## config.mk

```make
export PLATFORM = ihp-sg13g2
export DESIGN_NAME = com_csr_csr2apb
export DESIGN_NICKNAME = d
export VERILOG_FILES = /design/src/rtl/com_csr_pkg.sv /design/src/rtl/com_csr_wdog.sv /design/src/rtl/com_csr_csr2apb.sv
export SDC_FILE = /design/constraint.sdc
export NUM_CORES = 1
export LEC_CHECK = 0
export BUFFER_PORTS_ARGS = -buffer_cell sg13g2_buf_2
export CORE_ASPECT_RATIO = 1.1
export CORE_MARGIN = 35
export CORE_UTILIZATION = 53
export DETAILED_ROUTE_END_ITERATION = 16
export GPL_ROUTABILITY_DRIVEN = 1
export PLACE_DENSITY_LB_ADDON = 0.12
export SLEW_MARGIN = 40
export SYNTH_ARGS = -nofsm -noshare
export SYNTH_HDL_FRONTEND = slang
export SYNTH_HIERARCHICAL = 1
export SYNTH_SLANG_ARGS = --single-unit
```

## constraint.sdc

```tcl
create_clock -name clk -period 2.3 [get_ports clk]
set_input_delay 0 -clock clk [delete_from_list [all_inputs] [get_ports clk]]
set_output_delay 0 -clock clk [all_outputs]
set_load 0.02 [all_outputs]
```

## src/rtl/com_csr_pkg.sv

```systemverilog
// Shared definitions for the CSR-to-APB bridge slice.
//   csr2apb_state_e : bridge FSM states (IDLE, SETUP, ACCESS, RESP)
//   PPROT_DEFAULT   : protection attribute driven on every APB transfer
package com_csr_pkg;

  typedef enum logic [1:0] {
    ST_IDLE   = 2'd0,
    ST_SETUP  = 2'd1,
    ST_ACCESS = 2'd2,
    ST_RESP   = 2'd3
  } csr2apb_state_e;

  // Normal, secure, data access.
  localparam logic [2:0] PPROT_DEFAULT = 3'b000;

endpackage

```

## src/rtl/com_csr_wdog.sv

```systemverilog
// Watchdog counter for stalled APB ACCESS phases.
// Ports:
//   clk, rst_n : clock, asynchronous active-low reset
//   clear      : synchronous restart of the count
//   enable     : count this cycle (completer is stalling)
//   expire     : high in the enabled cycle that is the LIMIT-th stalled one
module com_csr_wdog
  import com_csr_pkg::*;
#(
  parameter int unsigned LIMIT = 255
) (
  input  logic clk,
  input  logic rst_n,
  input  logic clear,
  input  logic enable,
  output logic expire
);

  // Counter only needs to reach LIMIT-1; expiry is flagged combinationally
  // in the LIMIT-th enabled cycle so the owner can react on that same edge.
  localparam int unsigned CW = (LIMIT < 2) ? 1 : $clog2(LIMIT);

  logic [CW-1:0] cnt_q;

  assign expire = enable && (cnt_q == CW'(LIMIT - 1));

  always_ff @(posedge clk or negedge rst_n) begin
    if (!rst_n) begin
      cnt_q <= '0;
    end else if (clear || expire) begin
      cnt_q <= '0;
    end else if (enable) begin
      cnt_q <= cnt_q + 1'b1;
    end
  end

endmodule

```

## src/rtl/com_csr_csr2apb.sv

```systemverilog
// CSR request/response to APB4 requester bridge.
// One transfer at a time: a request is captured in IDLE, driven as an APB
// SETUP + ACCESS sequence, and reported on the response channel in RESP.
// Ports:
//   clk, rst_n, clear            : clock, async active-low reset, sync clear
//   req_valid/req_ready/...      : CSR request channel (write, addr, wdata, wstrb)
//   rsp_valid/rsp_ready/...      : CSR response channel (rdata, err)
//   PADDR..PSTRB                 : APB4 requester outputs
//   PREADY, PRDATA, PSLVERR      : APB4 completer inputs
module com_csr_csr2apb
  import com_csr_pkg::*;
#(
  parameter int unsigned          AW_CSR    = 20,
  parameter int unsigned          AW_APB    = 32,
  parameter int unsigned          DW        = 32,
  parameter logic [AW_APB-1:0]    BASE_ADDR = '0,
  parameter int unsigned          TIMEOUT   = 255
) (
  input  logic                clk,
  input  logic                rst_n,
  input  logic                clear,
  input  logic                req_valid,
  output logic                req_ready,
  input  logic                req_write,
  input  logic [AW_CSR-1:0]   req_addr,
  input  logic [DW-1:0]       req_wdata,
  input  logic [DW/8-1:0]     req_wstrb,
  output logic                rsp_valid,
  input  logic                rsp_ready,
  output logic [DW-1:0]       rsp_rdata,
  output logic                rsp_err,
  output logic [AW_APB-1:0]   PADDR,
  output logic [2:0]          PPROT,
  output logic                PSELx,
  output logic                PENABLE,
  output logic                PWRITE,
  output logic [DW-1:0]       PWDATA,
  output logic [DW/8-1:0]     PSTRB,
  input  logic                PREADY,
  input  logic [DW-1:0]       PRDATA,
  input  logic                PSLVERR
);

  csr2apb_state_e state_q, state_d;

  logic              accept;
  logic              wdog_en;
  logic              wdog_clr;
  logic              wdog_expire;
  logic [AW_APB-1:0] addr_sum;
  logic [DW-1:0]     rdata_q;
  logic              err_q;

  assign req_ready = (state_q == ST_IDLE) && !clear;
  assign accept    = req_valid && req_ready;

  // APB control is decoded straight from the state, so PENABLE can only be
  // high in ACCESS, where PSELx is also high.
  assign PSELx     = (state_q == ST_SETUP) || (state_q == ST_ACCESS);
  assign PENABLE   = (state_q == ST_ACCESS);
  assign PPROT     = PPROT_DEFAULT;
  assign rsp_valid = (state_q == ST_RESP);
  assign rsp_rdata = rdata_q;
  assign rsp_err   = err_q;

  // Sum wraps naturally at AW_APB bits; word alignment applied on capture.
  assign addr_sum  = BASE_ADDR + AW_APB'(req_addr);

  assign wdog_en   = (state_q == ST_ACCESS) && !PREADY;
  assign wdog_clr  = (state_q != ST_ACCESS) || clear;

  com_csr_wdog #(
    .LIMIT (TIMEOUT)
  ) u_wdog (
    .clk    (clk),
    .rst_n  (rst_n),
    .clear  (wdog_clr),
    .enable (wdog_en),
    .expire (wdog_expire)
  );

  always_ff @(posedge clk or negedge rst_n) begin
    if (!rst_n) begin
      state_q <= ST_IDLE;
    end else begin
      state_q <= state_d;
    end
  end

  always_comb begin
    state_d = state_q;
    if (clear) begin
      state_d = ST_IDLE;
    end else begin
      case (state_q)
        ST_IDLE:   if (req_valid)              state_d = ST_SETUP;
        ST_SETUP:                              state_d = ST_ACCESS;
        ST_ACCESS: if (PREADY || wdog_expire)  state_d = ST_RESP;
        ST_RESP:   if (rsp_ready)              state_d = ST_IDLE;
        default:                               state_d = ST_IDLE;
      endcase
    end
  end

  // Request fields are captured only on acceptance and then held untouched,
  // which keeps the APB address/data/strobe stable for the whole transfer.
  always_ff @(posedge clk or negedge rst_n) begin
    if (!rst_n) begin
      PADDR  <= '0;
      PWRITE <= 1'b0;
      PWDATA <= '0;
      PSTRB  <= '0;
    end else if (accept) begin
      PADDR  <= {addr_sum[AW_APB-1:2], 2'b00};
      PWRITE <= req_write;
      PWDATA <= req_wdata;
      PSTRB  <= req_write ? req_wstrb : '0;
    end
  end

  // Response data is zero for writes, slave errors and timeouts.
  always_ff @(posedge clk or negedge rst_n) begin
    if (!rst_n) begin
      rdata_q <= '0;
      err_q   <= 1'b0;
    end else if (accept) begin
      rdata_q <= '0;
      err_q   <= 1'b0;
    end else if (!clear && (state_q == ST_ACCESS)) begin
      if (PREADY) begin
        err_q   <= PSLVERR;
        rdata_q <= (!PWRITE && !PSLVERR) ? PRDATA : '0;
      end else if (wdog_expire) begin
        err_q   <= 1'b1;
        rdata_q <= '0;
      end
    end
  end

endmodule

```

==> results.md <==
- First-pass GRT wire length: 32.5 mm
- Power Density: 408 nW/um^2
- Initial Util: 55.2%
- Instance count on the critical path: 8
- GPL Wtd Cong: 0.596
- Metal4 wire len: 368 um
- Slew Limit Fails: 0
- Number of global-route vias before repair: 3842
- Die width: 188 um
- RSZ-0062 raised after global routing: false
- Total core area: 14700 um^2
- Die Y: 200 um
- Fin. Hold Viols: 0
- Period utilization: 79.8%
- Hold Crit Class: input pin to flip-flop
- TritonCTS clock tree: built
- Max-fanout violation count: 1
- Root buffer selected by CTS: buf_4
- Worst Reg-to-Reg Cells: 8
- Clk slew on worst S/H paths: 0.04 ns
- Crit end category: flip-flop
- Sequential share of power: 58.7%
- Most common cell in the netlist: dfrbpq_1
- Die area: 37500 um^2
- Total CTS buffers: 17
- Startpoint Class: flip-flop
- DRT iter0 DRCs: 185
- P_sw: 0.00103 W
- Netlist Area Pre-Place: 8100 um^2
- Clock insertion delay at the later pin of the skew report: 0.34 ns
- Top-area cell type share of the netlist area: 59.2%
- Crit path max-delay cell type: nor4_2
- Min Tclk post-route: 1.84 ns
- Leading area contributor after synthesis: dfrbpq_1
- Layout cell share with drive strength beyond 1: 32.6%
- Slew margin rel.: 89.8%
- Maxcap violations: 0
- Hpwl dp: 16.9 mm
- RR Startpoint: state_q[0]
- Inserted Diodes: 0
- Reg-to-reg setup timing slack: 0.46 ns
- Failing checks: max-fanout violations
- CP bufs+invs: 1
- Final core occ: 79.3%
- H-tree levels: 4
- Top achievable clock speed: 0.545 GHz
- Synth warn: 4
- Most used cell, CP: nor2b_1
- Vias post-DR: 3607
- DRC viols: 0
- Number of cell rows: 33
- Worst VDD drop: 8.24 mV
- #FFs+latches synth: 98
- Synth area leaders: dfrbpq_1, mux2_1, buf_8
- Metal3 wire len: 10.5 mm
- Final Skew: 0.00566 ns
- Status: finished, violations left
- Distinct cell type count of the synthesized netlist: 30
- Clock power frac: 20.7%
- Family with the most delay on the worst path: simple AND/OR/NAND/NOR gates
- Final setup viols: 0
- Layout Nets: 744
- Lkg Pwr: 310 nW
- Syn avg cell area: 24.8 um^2
- Area Overhead vs Synth: 43.6%
- Sw Share: 21.8%
- DR vias/cell: 5.47
- Worst-path cell chain: nor2b_1 -> nor2b_1 -> nand3_1 -> nor4_2 -> nor2_1 -> a21o_1 -> buf_1 -> mux2_1
- Combinational group share of total power: 20.6%
- Global-route usage over all layers: 8.05%
- Hold depth: 4
- Total congestion overflow: 0
- Min-delay src: PSLVERR
- Clock sink count: 98
- Post-route Metal2 wirelength: 12.4 mm
- IO Port Bufs: 185
- Synth cell count leaders: dfrbpq_1, mux2_1, and4_1, buf_8, buf_1
- Largest net degree at the start of global routing: 17
- Initial antenna violation count: 0
- R2r endpoint: rsp_rdata[11]
- Ports: 205
- Seq/Total Area, Yosys: 59.2%
- Cells after synthesis: 327
- Arrival @ worst endpoint: 2.06 ns
- Drt pass-1 iters: 4
- Internal: 0.00371 W
- Number of tapcells: 0
- Primary FF master, synth: dfrbpq_1
- Filler instances: 500
- DR WL/cell: 35.1 um
- Critical Path RT: 2.52 ns
- WHS Endpoint: rsp_err
- PostCTS Resize Cnt: 0
- Worst slew pin tran: 0.255 ns
- Setup CP Type: flip-flop to flip-flop
- Setup TNS: 0 ns
- Final WL: 23.2 mm
- Maximum clock path buffer count: 2
- Antenna viol nets, final: 0
- CP Max Fanout: 8
- Highest cell delay on the worst timing path: 0.24 ns
-- stage by stage --
step	hold WS, ns	setup WS [ns]	instances	area (um^2)	power, W
finish	0.0379	0.464	660	11600	0.00474
global route	0.0394	0.305	660	11600	0.00492
CTS	0.0294	0.470	660	11600	0.00474
detailed placement	0.150	0.483	533	9600	0.00367
global placement	0.156	0.535	533	9600	0.00365
floorplan	0.0462	0.612	343	8220	0.00330
-- state kept, by name (all words and copies together), names as in the netlist --
register      flops
PADDR            18
state_q           2
PWRITE            1
rsp_err           1
PSTRB             4
PWDATA           32
u_wdog/cnt_q      8
rsp_rdata        32
-- cell type report --
cell class | count | area, um^2 | area share, %
Clock buffer | 17 | 392 | 3.37
Clock inverter | 14 | 76.2 | 0.655
Inverter | 7 | 38.1 | 0.328
Multi-Input combinational cell | 181 | 2630 | 22.6
Sequential cell | 98 | 4800 | 41.3
Tie cell | 17 | 123 | 1.06
Timing Repair Buffer | 326 | 3570 | 30.7
-- power groups by stage --
stage / combinational, W / clock [W] / sequential, W
6_report: 0.000977 / 0.000980 / 0.00278
5_1_grt: 0.00105 / 0.00106 / 0.00281
4_1_cts: 0.000976 / 0.000989 / 0.00278
3_5_place_dp: 0.000868 / 0 / 0.00280
3_3_place_gp: 0.000860 / 0 / 0.00279
2_1_floorplan: 0.000339 / 0 / 0.00296
-- routing by layer --
metal   global-route usage, %  vias to the layer above  part of all wire, %
Metal4                      0                        0                  1.6
Metal5                      0                        -                    0
Metal2                   19.9                     1685                   53
Metal1                      -                     1867                    -
Metal3                   13.1                       55                   45
-- kinds of logic after synthesis --
group / after synthesis / share of synthesized area [%]
compound gates: 18 / 2.22
xor+xnor: 4 / 0.717
buf+inv: 47 / 8.24
flops: 98 / 59.2
mux: 83 / 18.6
other cells: 1 / 0.0896
simple gates: 76 / 10.9
-- worst max-delay path by stage --
stage | from | endpoint | slack, ns
finish | state_q[0] | rsp_rdata[11] | 0.46
global route | state_q[0] | rsp_rdata[11] | 0.31
CTS | state_q[0] | rsp_rdata[0] | 0.47
detailed placement | state_q[0] | rsp_rdata[0] | 0.48
global placement | state_q[0] | rsp_rdata[0] | 0.54
floorplan | state_q[1] | rsp_rdata[0] | 0.61
-- placed cells by master (no fill, tap or decap), drive strengths merged --
cell type and n:
a221oi 1, nand4 1, nor3 8, nor2 4
o21ai 7, nand3 5, mux2 83, and3 1
nor4 1, tielo 17, xnor2 1, dfrbpq 98
nor2b 3, nand3b 2, nand2 15, inv 21
a21oi 7, nand2b 2, dlygate4sd3 96, and4 32
xor2 3, or2 1, a21o 3, and2 1
buf 247
-- tightest hold or removal path, delay by kind of cell --
kind,cells,cell delay (ns)
and+or+nand+nor,3,0.26
buffers and inverters,1,0.05
-- timing repair --
item / 4_1_cts / 5_1_grt
endpoints found under the hold margin: 95 / 0
setup buffers: 0 / 0
hold buffers: 96 / 0
Power figures use the tool's default switching activity.
